### src/rtl/alu_nibble_sequencer.sv
// Multi-cycle controller that drives an external 4-bit ALU one nibble per cycle,
// LS nibble first, rippling the carry through an internal register.
module alu_nibble_sequencer #(
   parameter  int NIBBLES = 4,
   localparam int WIDTH   = 4 * NIBBLES
) (
   input  logic             clk,
   input  logic             rst_n,
   input  logic             start,
   input  logic [2:0]       op,
   input  logic [WIDTH-1:0] opa,
   input  logic [WIDTH-1:0] opb,
   input  logic             cin,
   output logic             busy,
   output logic             done,
   output logic             err,
   output logic [WIDTH-1:0] result,
   output logic             cout,
   output logic [3:0]       alu_a,
   output logic [3:0]       alu_b,
   output logic [2:0]       alu_sel,
   output logic             alu_cin,
   input  logic [3:0]       alu_out,
   input  logic             alu_cout
);

   localparam logic [2:0] SEL_ADD  = 3'b011;
   localparam logic [2:0] SEL_XOR  = 3'b100;
   localparam logic [2:0] SEL_PASS = 3'b111;

   localparam int                IDX_W    = (NIBBLES > 1) ? $clog2(NIBBLES) : 1;
   localparam logic [IDX_W-1:0] IDX_LAST = IDX_W'(NIBBLES - 1);

   typedef enum logic [1:0] {
      IDLE = 2'd0,
      RUN  = 2'd1,
      FIN  = 2'd2
   } state_t;

   state_t             state_q;
   logic [IDX_W-1:0]   idx_q;
   logic [WIDTH-1:0]   a_q;
   logic [WIDTH-1:0]   b_q;
   logic [2:0]         op_q;
   logic               carry_q;
   logic               busy_q;
   logic               done_q;
   logic               err_q;
   logic [WIDTH-1:0]   result_q;
   logic               cout_q;

   function automatic logic op_legal(input logic [2:0] sel);
      return (sel == SEL_ADD) || (sel == SEL_XOR) || (sel == SEL_PASS);
   endfunction

   always_ff @(posedge clk or negedge rst_n) begin
      if (!rst_n) begin
         state_q  <= IDLE;
         idx_q    <= '0;
         a_q      <= '0;
         b_q      <= '0;
         op_q     <= SEL_PASS;
         carry_q  <= 1'b0;
         busy_q   <= 1'b0;
         done_q   <= 1'b0;
         err_q    <= 1'b0;
         result_q <= '0;
         cout_q   <= 1'b0;
      end else begin
         done_q <= 1'b0;
         err_q  <= 1'b0;
         case (state_q)
            IDLE: begin
               if (start) begin
                  if (op_legal(op)) begin
                     a_q     <= opa;
                     b_q     <= opb;
                     op_q    <= op;
                     carry_q <= (op == SEL_ADD) ? cin : 1'b0;
                     idx_q   <= '0;
                     busy_q  <= 1'b1;
                     state_q <= RUN;
                  end else begin
                     err_q <= 1'b1;
                  end
               end
            end
            RUN: begin
               result_q[4*idx_q +: 4] <= alu_out;
               carry_q                <= (op_q == SEL_ADD) ? alu_cout : 1'b0;
               idx_q                  <= idx_q + IDX_W'(1);
               // The carry leaving the last nibble is registered straight into cout,
               // so done and cout appear together in FIN.
               if (idx_q == IDX_LAST) begin
                  idx_q   <= '0;
                  busy_q  <= 1'b0;
                  done_q  <= 1'b1;
                  cout_q  <= (op_q == SEL_ADD) ? alu_cout : 1'b0;
                  state_q <= FIN;
               end
            end
            FIN: begin
               state_q <= IDLE;
            end
            default: begin
               state_q <= IDLE;
            end
         endcase
      end
   end

   // Outside RUN the ALU sees a benign pass of zero so its outputs never go x.
   assign alu_a   = (state_q == RUN) ? a_q[4*idx_q +: 4] : 4'h0;
   assign alu_b   = (state_q == RUN) ? b_q[4*idx_q +: 4] : 4'h0;
   assign alu_sel = (state_q == RUN) ? op_q : SEL_PASS;
   assign alu_cin = (state_q == RUN) ? carry_q : 1'b0;

   assign busy   = busy_q;
   assign done   = done_q;
   assign err    = err_q;
   assign result = result_q;
   assign cout   = cout_q;

endmodule

### config.mk
export PLATFORM = asap7
export DESIGN_NAME = alu_nibble_sequencer
export DESIGN_NICKNAME = d
export VERILOG_FILES = /design/src/rtl/alu_nibble_sequencer.sv
export SDC_FILE = /design/constraint.sdc
export NUM_CORES = 1
export LEC_CHECK = 0
export CAP_MARGIN = 30
export CORE_ASPECT_RATIO = 1.2
export CORE_MARGIN = 1
export CORE_UTILIZATION = 45
export CORNER = TC
export DETAILED_ROUTE_END_ITERATION = 10
export DONT_BUFFER_PORTS = 1
export GPL_ROUTABILITY_DRIVEN = 0
export GPL_TIMING_DRIVEN = 0
export MAX_ROUTING_LAYER = M5
export PLACE_DENSITY_LB_ADDON = 0.15
export SYNTH_ARGS = -nofsm -noshare
export SYNTH_HDL_FRONTEND = slang
export SYNTH_SLANG_ARGS = --single-unit
### constraint.sdc
# times in ps, capacitances in fF
create_clock -name clk -period 290 [get_ports clk]
set_input_delay 58 -clock clk [delete_from_list [all_inputs] [get_ports clk]]
set_output_delay 58 -clock clk [all_outputs]
set_load 1 [all_outputs]
# ---- After elaboration in Yosys (flattened, before gate mapping)
# Cells that the tools add are included.
dict set report word_totals {
  ff_bits 60
  elab_cells 62
}
dict set report op_classes {
  n_addsub 2
  n_eq_ne 9
  shifts 4
  mux 27
  n_reduce_logical 9
}
# cell n
set op_table {}
lappend op_table {{$neg A4 Y34} 1}
lappend op_table {{$shift A4 B34 Y16 const A} 1}
lappend op_table {{$shiftx A4 B34 Y16} 1}
lappend op_table {{$shiftx A16 B5 Y4} 2}
lappend op_table {{$bwmux W16} 1}
lappend op_table {{$mux W1} 13}
lappend op_table {{$mux W2} 6}
lappend op_table {{$reduce_and A3 Y1} 3}
lappend op_table {{$mux W4} 2}
lappend op_table {{$pmux W2 S2} 2}
lappend op_table {{$eq A3 B2 Y1 const B} 2}
lappend op_table {{$eq A3 B3 Y1 const B} 2}
lappend op_table {{$ne A2 B2 Y1 const B} 3}
lappend op_table {{$pmux W1 S2} 2}
lappend op_table {{$reduce_and A4 Y1} 1}
lappend op_table {{$mux W3} 1}
lappend op_table {{$add A2 B1 Y2 const B} 1}
lappend op_table {{$eq A2 B1 Y1 const B} 1}
lappend op_table {{$eq A2 B2 Y1 const B} 1}
lappend op_table {{$logic_not A2 Y1} 1}
lappend op_table {{$logic_or A1 B1 Y1} 2}
lappend op_table {{$reduce_and A2 Y1} 1}
lappend op_table {{$reduce_bool A2 Y1} 1}

# ---- Depth between registers and ports, before layout
# Gate-level depths: netlist of the first run.
dict set report depth {
  ltp_word 6
  mapped_depth 7
  ltp_nobuf 5
}

# ---- Least setup slack after synthesis of the first run
# Ideal clock, no wire load.
dict set report synth_timing {
  path_kind {reg2out}
  startpoint {register idx_q[0]}
  endpoint {output alu_a[1]}
  t_arrival_ps 196.4
  required_ps 232.0
  path_slack_ps 35.6
  stages_incl_launch_ff 5
  n_path_buf 2
  cell_sequence {DFFASRHQNx1 -> BUFx2 -> BUFx2 -> OA211x2 -> OA21x2}
}
dict set report synth_via {
  elab_chain_cells 2
}
# item line
set synth_rtl {}
lappend synth_rtl {{start: declaration} 41} ;# logic [IDX_W-1:0] idx_q;
lappend synth_rtl {{start signal: assignment} 91} ;# idx_q <= idx_q + IDX_W'(1);
lappend synth_rtl {{$shiftx A16 B5 Y4} 113} ;# assign alu_a = (state_q == RUN) ? a_q[4*idx_q +: 4] : 4'h0;
lappend synth_rtl {{$mux W4} 113}
lappend synth_rtl {{end: declaration} 19} ;# output logic [3:0] alu_a,
# No other way between the ends.

# ---- Worst setup path after layout of the first run
dict set report layout_timing {
  startpoint {register idx_q[0]}
  endpoint {output alu_a[2]}
}
# The elaborated chain is that of the path after synthesis.

==> flow_metrics.env, run 1 <==
export IMPL_clock_sinks=60
export IMPL_yosysWarnings=1
export IMPL_htree_levels=3
export IMPL_synth_top_cell_by_area="DFFASRHQNx1"
export IMPL_grt_pass1_wl_um=1440
export IMPL_p_total_mw=1.20
export IMPL_skew_ps=4.96
export IMPL_hold_path_class="primary input to flip-flop"
export IMPL_io_pins=76
export IMPL_fin_ws_ps=-19.9
export IMPL_fin_cells=486
export IMPL_p_int_mw=0.782
export IMPL_peakVddDrop_mv=5.77
export IMPL_die_h_um=12.8
export IMPL_violations="negative setup slack"
export IMPL_hpwl_um=634
export IMPL_cts_root_buffer="BUFx2"
export IMPL_rsz0062_at_grt="yes"
export IMPL_syn_area_um2=43.5
export IMPL_fp_dieArea_um2=140
export IMPL_ant_nets=0
export IMPL_fmaxAchievable_ghz=3.23
export IMPL_synth_top_area_share_pct=52.3
export IMPL_fin_crit_sh_pct=107
export IMPL_ys_ff_latch=60
export IMPL_mostFrequentLayoutCells="DFFASRHQNx1 (60), TIEHIx1 (60), INVx1 (43)"
export IMPL_design_area_um2=53.3
export IMPL_power_density_nw_per_um2=22500
export IMPL_status="finished, violations left"
export IMPL_cpPeakStageDelay_ps=70
export IMPL_syn_inst=301
export IMPL_num_vias=2972
export IMPL_crit_chain="BUFx3, NAND2x1, OA211x2, OA21x2"
export IMPL_start_kind="flip-flop"
export IMPL_switchingPower_mw=0.419
export IMPL_slowest_stage="DFFASRHQNx1"
export IMPL_tightest_slew_ps=95.2
export IMPL_worstPathRequired_ps=232
export IMPL_num_nets_final=447
export IMPL_first_iter_violations=66
export IMPL_via_per_inst=6.12
export IMPL_placed_area_um2=48.4
export IMPL_syn_avg_cell_area_um2=0.145
export IMPL_critical_path_top_delay_family="flip-flops"
export IMPL_wl_um=913
export IMPL_pwr_share_clk_pct=15.5
export IMPL_detail_route_wl_per_cell_um=1.88
export IMPL_slew_headroom_pct=70.2
export IMPL_diodes=0
export IMPL_period_needed_ps=310
export IMPL_timing_critical_path_buf_inv=1
export IMPL_max_cap_violations=0
export IMPL_row_count=39
export IMPL_fill_cells=525
export IMPL_drc=0
export IMPL_finalMaxSlewViolations=0
export IMPL_dieWidth_um=11.0
export IMPL_clk_pin_slew_ps=31
export IMPL_fp_coreArea_um2=93.8
export IMPL_port_buffers=0
export IMPL_initial_utilization_pct=46.4
export IMPL_drive_above_1_share_pct=34.1
export IMPL_clock_latency_ps=63
export IMPL_switching_share_pct=34.9
export IMPL_syn_to_final_growth_pct=22.4
export IMPL_worst_setup_path_end_kind="output port"
export IMPL_hold_viol=0
export IMPL_synthTopCellsByArea="DFFASRHQNx1 (52%), NAND2x1 (6.8%), AO21x1 (6.4%), OA21x2 (5.2%), NOR2x1 (4.6%)"
export IMPL_drt_pass1_iter_count=3
export IMPL_power_frac_seq_pct=39.0
export IMPL_pwr_share_comb_pct=45.5
export IMPL_cp_data_arrival_time_ps=252
export IMPL_path_max_fanout=12
export IMPL_seq_area_frac_synth_pct=52.3
export IMPL_place_inst=438
export IMPL_fin_setup_tns_ps=-150
export IMPL_critPathKind="flip-flop to output port"
export IMPL_numCtsBuffers=9
export IMPL_overflow=0
export IMPL_grt_use_total_pct=10.8
export IMPL_cts_tree="done"
export IMPL_grt_max_degree=61
export IMPL_p_leak_nw=36.0
export IMPL_setup_viol=8
export IMPL_grt_pass1_vias=2825
export IMPL_ys_types=23
export IMPL_cts_buffer_depth=2
[power by group through the flow]
stage	registers, mW	clock network [mW]	logic, mW
floorplan	0.471	0	0.433
global placement	0.478	0	0.480
detailed placement	0.479	0	0.484
CTS	0.468	0.188	0.539
global route	0.476	0.197	0.576
finish	0.468	0.186	0.547
[worst register-to-register path, stage by stage (launching register included)]
cell	delay (ps)
DFFASRHQNx1	68
BUFx3	28
AND3x4	32
INVx2	10
AOI21x1	17
BUFx6f	27
BUFx3	31
AO21x2	27
[synth_stat cells]
cell type,count
BUFx2,10
OAI21x1,2
OA211x2,16
NAND2x1,34
OR3x1,4
AND2x2,18
AO21x1,32
OR2x2,1
NOR2x1,23
AOI21x1,3
OA21x2,22
BUFx3,3
AND3x4,1
DFFASRHQNx1,60
BUFx12f,2
AO21x2,14
INVx2,2
AND4x1,5
TIEHIx1,1
BUFx6f,2
INVx1,43
AND3x1,2
AND5x1,1
[layout make-up]
type,count,area (um2),area share [%]
plain buffers,16,2.17,4.08
flip-flops and latches,60,22.7,42.7
inverters,45,2.00,3.75
multi-input cells,178,17.0,31.9
well taps,78,2.27,4.27
clock buffers,14,1.59,2.98
repair buffers,33,2.74,5.15
clock inverters,2,0.146,0.274
tie cells,60,2.62,4.93
[per-stage QoR]
step	hold slack, ps	util, %	setup WS, ps
4_1_cts	3.60	56.5	-18.3
3_5_place_dp	37.5	51.6	13.2
5_1_grt	0.569	56.8	-30.3
2_1_floorplan	31.3	-	35.6
6_report	6.38	56.8	-19.9
3_3_place_gp	38.6	51.6	14.9
[flip-flops by register name (all words and copies together) (netlist names)]
name and flops:
op_q 3, b_q 16, done 1, a_q 16, state_q 2, carry_q 1, busy 1, idx_q 2
cout 1, result 16, err 1
[worst paths after layout]
kind / startpoint / to / slack [ps] / depth (start not counted)
min in group asynchronous: rst_n / result[11] / 14 / 2
worst min register to register: busy / busy / 56 / 1
worst max register to register: state_q[1] / a_q[11] / 33 / 7
max in group asynchronous: rst_n / op_q[2] / 227 / 2
worst max-delay path: idx_q[0] / alu_a[2] / -20 / 4
worst min-delay path: alu_out[3] / result[3] / 6 / 2
[timing repair]
action                                 in CTS  in global routing
endpoints found under the hold margin      90                  1
setup endpoints to repair                  11                 11
pin swaps                                   1                  0
hold buffers                               24                  1
setup buffers                               7                  1
[metal layers]
metal  GRT usage, %  vias to the layer above  routed length (um)
M5             3.65                        0                  49
M3             16.2                      172                 446
M2             17.3                     1638                 334
M6                -                        0                   0
M4             3.61                       50                  83
M7                -                        -                   0
M1                -                     1112                   -
[cells by family (layout without fill, tap and decap cells)]
kind of cell           Yosys count  count (layout)  share of synthesized area [%]
AO/OA/AOI/OAI                   89              89                           20.5
buffers and inverters           62             110                           8.74
flip-flops                      60              60                           52.3
other                            1              60                          0.101
AND/OR/NAND/NOR                 89              89                           18.4
Note: power is estimated with default switching activity, not from simulation.
==> run 2: changes to the inputs <==
--- a/config.mk
+++ b/config.mk
@@ -16,6 +16,8 @@
 export GPL_TIMING_DRIVEN = 0
 export MAX_ROUTING_LAYER = M5
 export PLACE_DENSITY_LB_ADDON = 0.15
+export REMOVE_ABC_BUFFERS = 1
+export SETUP_SLACK_MARGIN = 50.0
 export SYNTH_ARGS = -nofsm -noshare
 export SYNTH_HDL_FRONTEND = slang
 export SYNTH_SLANG_ARGS = --single-unit
==> flow_metrics.env, run 2 (synthesis gave the netlist of run 1 again) <==
export IMPL_dieWidth_um=11.0
export IMPL_row_count=39
export IMPL_num_vias=3105
export IMPL_drc=0
export IMPL_rsz0062_at_grt="yes"
export IMPL_via_per_inst=6.12
export IMPL_fin_cells=507
export IMPL_slowest_stage="DFFASRHQNx1"
export IMPL_start_kind="flip-flop"
export IMPL_hold_path_class="primary input to flip-flop"
export IMPL_ant_nets=0
export IMPL_wl_um=968
export IMPL_crit_chain="BUFx6f, BUFx6f, NAND2x1, OA211x2, OA21x2"
export IMPL_cts_buffer_depth=2
export IMPL_switchingPower_mw=0.455
export IMPL_numCtsBuffers=9
export IMPL_diodes=0
export IMPL_grt_max_degree=61
export IMPL_crit_top_cell="BUFx6f"
export IMPL_cp_data_arrival_time_ps=246
export IMPL_place_inst=426
export IMPL_cts_tree="done"
export IMPL_initial_utilization_pct=46.4
export IMPL_status="finished, violations left"
export IMPL_setup_viol=8
export IMPL_first_iter_violations=73
export IMPL_critPathKind="flip-flop to output port"
export IMPL_detail_route_wl_per_cell_um=1.91
export IMPL_overflow=0
export IMPL_finalMaxSlewViolations=0
export IMPL_die_h_um=12.8
export IMPL_cpPeakStageDelay_ps=63
export IMPL_fin_setup_tns_ps=-101
export IMPL_power_density_nw_per_um2=22200
export IMPL_switching_share_pct=35.0
export IMPL_grt_pass1_vias=2958
export IMPL_hpwl_um=553
export IMPL_io_pins=76
export IMPL_drive_above_1_share_pct=42.7
export IMPL_peakVddDrop_mv=5.97
export IMPL_skew_ps=5.24
export IMPL_ff_latch_area_um2=22.7
export IMPL_grt_pass1_wl_um=1480
export IMPL_slew_headroom_pct=69.3
export IMPL_worstPathRequired_ps=232
export IMPL_fmaxAchievable_ghz=3.29
export IMPL_fin_crit_sh_pct=105
export IMPL_critical_path_top_delay_family="flip-flops"
export IMPL_grt_use_total_pct=11.1
export IMPL_path_max_fanout=12
export IMPL_max_cap_violations=0
export IMPL_violations="negative setup slack"
export IMPL_pwr_share_comb_pct=49.6
export IMPL_syn_to_final_growth_pct=34.7
export IMPL_period_needed_ps=304
export IMPL_fill_cells=515
export IMPL_num_nets_final=468
export IMPL_hold_viol=0
export IMPL_final_util_pct=62.5
export IMPL_mostFrequentLayoutCells="DFFASRHQNx1 (60), TIEHIx1 (60), INVx1 (42)"
export IMPL_clock_sinks=60
export IMPL_multi_input_area_um2=19.8
export IMPL_p_leak_nw=45.2
export IMPL_htree_levels=3
export IMPL_fin_ws_ps=-14.2
export IMPL_timing_critical_path_buf_inv=2
export IMPL_p_total_mw=1.30
export IMPL_clock_latency_ps=62
export IMPL_holdWs_ps=8.07
export IMPL_pwr_share_clk_pct=13.7
export IMPL_fp_dieArea_um2=140
export IMPL_p_int_mw=0.846
export IMPL_drt_pass1_iter_count=4
export IMPL_worst_setup_path_end_kind="output port"
export IMPL_tightest_slew_ps=98.4
export IMPL_port_buffers=0
export IMPL_power_frac_seq_pct=36.7
export IMPL_fp_coreArea_um2=93.8
export IMPL_clk_pin_slew_ps=29
export IMPL_cts_root_buffer="BUFx2"
-- run 2: cell types whose count changed in the layout (fill, tap and decap cells not counted), sizes merged --
cell  change
AND2      +1
INV       -1
NOR2      +1
BUF      +18
AO21      +2
-- run 2: final timing paths --
kind | slack (ps) | cells past startpoint | end | start
setup / recovery | -14 | 5 | alu_a[3] | idx_q[0]
hold / removal | 8 | 2 | result[2] | alu_out[2]
setup reg to reg | 17 | 9 | b_q[14] | state_q[0]
hold reg to reg | 59 | 1 | busy | busy
max in group asynchronous | 215 | 2 | op_q[2] | rst_n
min in group asynchronous | 11 | 2 | done | rst_n
-- run 2: stage by stage --
step / cell area (um2) / worst slack [ps]
floorplan: 44.3 / -52.0
global placement: 46.6 / -96.4
detailed placement: 47.3 / -24.8
CTS: 57.1 / -15.6
global route: 58.6 / -27.2
finish: 58.6 / -14.2
-- run 2: timing repair --
| item | in CTS | in global routing |
|---|---|---|
| setup buffers | 24 | 7 |
| hold buffers | 22 | 2 |
| pin swaps | 36 | 9 |
| cloned | 9 | 1 |
| hold endpoints to repair | 89 | 18 |
| endpoints found under the setup margin | 63 | 61 |
-- run 2: power by group through the flow --
stage	Sequential, mW	Combinational [mW]	Clock (mW)
5_1_grt	0.486	0.676	0.188
4_1_cts	0.480	0.614	0.179
3_5_place_dp	0.494	0.449	0
3_3_place_gp	0.510	0.421	0
2_1_floorplan	0.496	0.384	0
6_report	0.478	0.646	0.179
-- run 2: cell type report --
cell class | instances | area share [%]
clock buffer | 16 | 2.86
timing repair buffer | 65 | 12.7
multi-input combinational | 182 | 33.7
tap | 78 | 3.88
timing repair inverter | 1 | 0.0995
tie | 60 | 4.48
sequential | 60 | 38.8
inverter | 45 | 3.51
-- run 2: metal layers --
metal | vias to the layer above | GRT usage (%) | wire [um]
M7 | - | - | 0
M6 | 0 | - | 0
M5 | 0 | 4.32 | 54
M4 | 45 | 3.55 | 96
M3 | 186 | 16.8 | 468
M2 | 1714 | 17.5 | 350
M1 | 1160 | - | -
==> run 3: changes to the inputs <==
--- a/config.mk
+++ b/config.mk
@@ -5,7 +5,8 @@
 export SDC_FILE = /design/constraint.sdc
 export NUM_CORES = 1
 export LEC_CHECK = 0
-export CAP_MARGIN = 30
+export CELL_PAD_IN_SITES_DETAIL_PLACEMENT = 1
+export CELL_PAD_IN_SITES_GLOBAL_PLACEMENT = 1
 export CORE_ASPECT_RATIO = 1.2
 export CORE_MARGIN = 1
 export CORE_UTILIZATION = 45
==> flow_metrics.env, run 3 (synthesis gave the netlist of run 1 again) <==
export IMPL_status="finished, violations left"
export IMPL_violations="negative setup slack"
export IMPL_clk_pin_slew_ps=34
export IMPL_cts_buffer_depth=2
export IMPL_placed_area_um2=47.4
export IMPL_r2r_start="state_q[1]"
export IMPL_power_frac_seq_pct=35.3
export IMPL_pwr_share_comb_pct=51.5
export IMPL_hp_start="alu_out[3]"
export IMPL_fin_ws_ps=-24.8
export IMPL_overflow=0
export IMPL_rsz0062_at_grt="yes"
export IMPL_cts_root_buffer="BUFx2"
export IMPL_finalMaxSlewViolations=0
export IMPL_power_density_nw_per_um2=22800
export IMPL_drive_above_1_share_pct=43.7
export IMPL_ant_nets=0
export IMPL_row_count=39
export IMPL_cp_data_arrival_time_ps=257
export IMPL_ff_latch_area_um2=22.7
export IMPL_io_pins=76
export IMPL_num_nets_final=474
export IMPL_fin_crit_sh_pct=109
export IMPL_fp_dieArea_um2=140
export IMPL_crit_chain="BUFx6f, BUFx12f, NAND2x1, OA211x2, OA21x2"
export IMPL_wl_um=1080
export IMPL_die_h_um=12.8
export IMPL_pwr_share_clk_pct=13.2
export IMPL_clock_sinks=60
export IMPL_fill_cells=676
export IMPL_multi_input_area_um2=19.7
export IMPL_diodes=0
export IMPL_grt_use_total_pct=12.0
export IMPL_path_max_fanout=8
export IMPL_num_vias=3170
export IMPL_p_int_mw=0.891
export IMPL_tightest_slew_ps=114
export IMPL_holdWs_ps=4.13
export IMPL_fin_setup_tns_ps=-175
export IMPL_slowest_stage="DFFASRHQNx1"
export IMPL_grt_pass1_wl_um=1600
export IMPL_hold_viol=0
export IMPL_slew_headroom_pct=64.3
export IMPL_design_area_um2=60.0
export IMPL_peakVddDrop_mv=6.03
export IMPL_fin_cells=513
export IMPL_p_total_mw=1.37
export IMPL_initial_utilization_pct=46.4
export IMPL_mostFrequentLayoutCells="DFFASRHQNx1 (60), TIEHIx1 (60), INVx1 (41)"
export IMPL_via_per_inst=6.18
export IMPL_syn_to_final_growth_pct=37.8
export IMPL_post_place_ws_ps=-28.6
export IMPL_critical_path_top_delay_family="flip-flops"
export IMPL_drt_pass1_iter_count=3
export IMPL_hpwl_um=582
export IMPL_r2r_end="b_q[6]"
export IMPL_final_util_pct=63.9
export IMPL_skew_ps=7.41
export IMPL_hold_path_class="primary input to flip-flop"
export IMPL_clock_latency_ps=65
export IMPL_place_inst=426
export IMPL_critPathKind="flip-flop to output port"
export IMPL_grt_max_degree=61
export IMPL_fp_coreArea_um2=93.8
export IMPL_hold_path_depth=2
export IMPL_grt_pass1_vias=3141
export IMPL_worst_setup_path_end_kind="output port"
export IMPL_period_needed_ps=315
export IMPL_cts_tree="done"
export IMPL_detail_route_wl_per_cell_um=2.11
export IMPL_dieWidth_um=11.0
export IMPL_worstRegToRegCells=9
export IMPL_switchingPower_mw=0.475
export IMPL_start_kind="flip-flop"
export IMPL_first_iter_violations=68
export IMPL_htree_levels=3
export IMPL_fmaxAchievable_ghz=3.18
export IMPL_cpPeakStageDelay_ps=71
export IMPL_switching_share_pct=34.8
export IMPL_worstPathRequired_ps=232
export IMPL_max_cap_violations=0
export IMPL_hold_path_endpoint="result[3]"
export IMPL_reg2reg_setup_slack_ps=15
export IMPL_port_buffers=0
export IMPL_p_leak_nw=47.5
export IMPL_numCtsBuffers=9
export IMPL_drc=0
export IMPL_timing_critical_path_buf_inv=2
export IMPL_setup_viol=8
## run 3: cell count changes in the layout (fill, tap and decap cells not counted)
cell / change
BUFx12f: +3
BUFx4f: +1
INVx1: -1
BUFx6f: +2
BUFx10: +1
BUFx2: -1
AO21x2: +1
AND2x4: -1
BUFx3: +1
## run 3: cell type report
| class | count | share of cell area, % |
|---|---|---|
| Tap cell | 78 | 3.79 |
| Timing Repair Buffer | 72 | 14.8 |
| Tie cell | 60 | 4.38 |
| Sequential cell | 60 | 37.9 |
| Clock buffer | 16 | 2.80 |
| Multi-Input combinational cell | 182 | 32.9 |
| Inverter | 45 | 3.45 |
## run 3: timing repair
item / in CTS / in global routing
pin swaps: 23 / 22
cloned: 6 / 2
hold endpoints to repair: 89 / 12
hold buffers: 22 / 2
setup buffers: 27 / 12
endpoints found under the setup margin: 64 / 63
## run 3: power groups by stage
stage	registers, mW	clock network [mW]	logic [mW]
final	0.481	0.180	0.704
after global routing	0.489	0.190	0.736
after CTS	0.476	0.181	0.649
after detailed placement	0.493	0	0.457
after global placement	0.510	0	0.421
after floorplan	0.496	0	0.384
## run 3: routing by layer
| layer | GRT usage [%] | wire length (um) | vias up |
|---|---|---|---|
| M7 | - | 0 | - |
| M6 | - | 0 | 0 |
| M5 | 3.62 | 50 | 0 |
| M4 | 3.69 | 97 | 47 |
| M3 | 19.3 | 570 | 178 |
| M2 | 18.7 | 364 | 1772 |
| M1 | - | - | 1173 |
## run 3: how the worst max path moves through the flow
stage | depth (start not counted) | from | end
final | 5 | idx_q[0] | alu_b[1]
after floorplan | 5 | state_q[1] | a_q[12]
after global placement | 5 | state_q[1] | b_q[5]
after CTS | 5 | idx_q[0] | alu_b[1]
after global routing | 5 | idx_q[0] | alu_b[1]
after detailed placement | 3 | idx_q[1] | alu_b[3]
## run 3: worst reg2reg max path, stage by stage, from the launching register on
cell	delay (ps)
DFFASRHQNx1	66
BUFx3	23
BUFx6f	18
AND3x4	32
INVx4	9
AOI21x1	18
BUFx10	32
BUFx12f	23
AND2x4	21
AO21x1	14
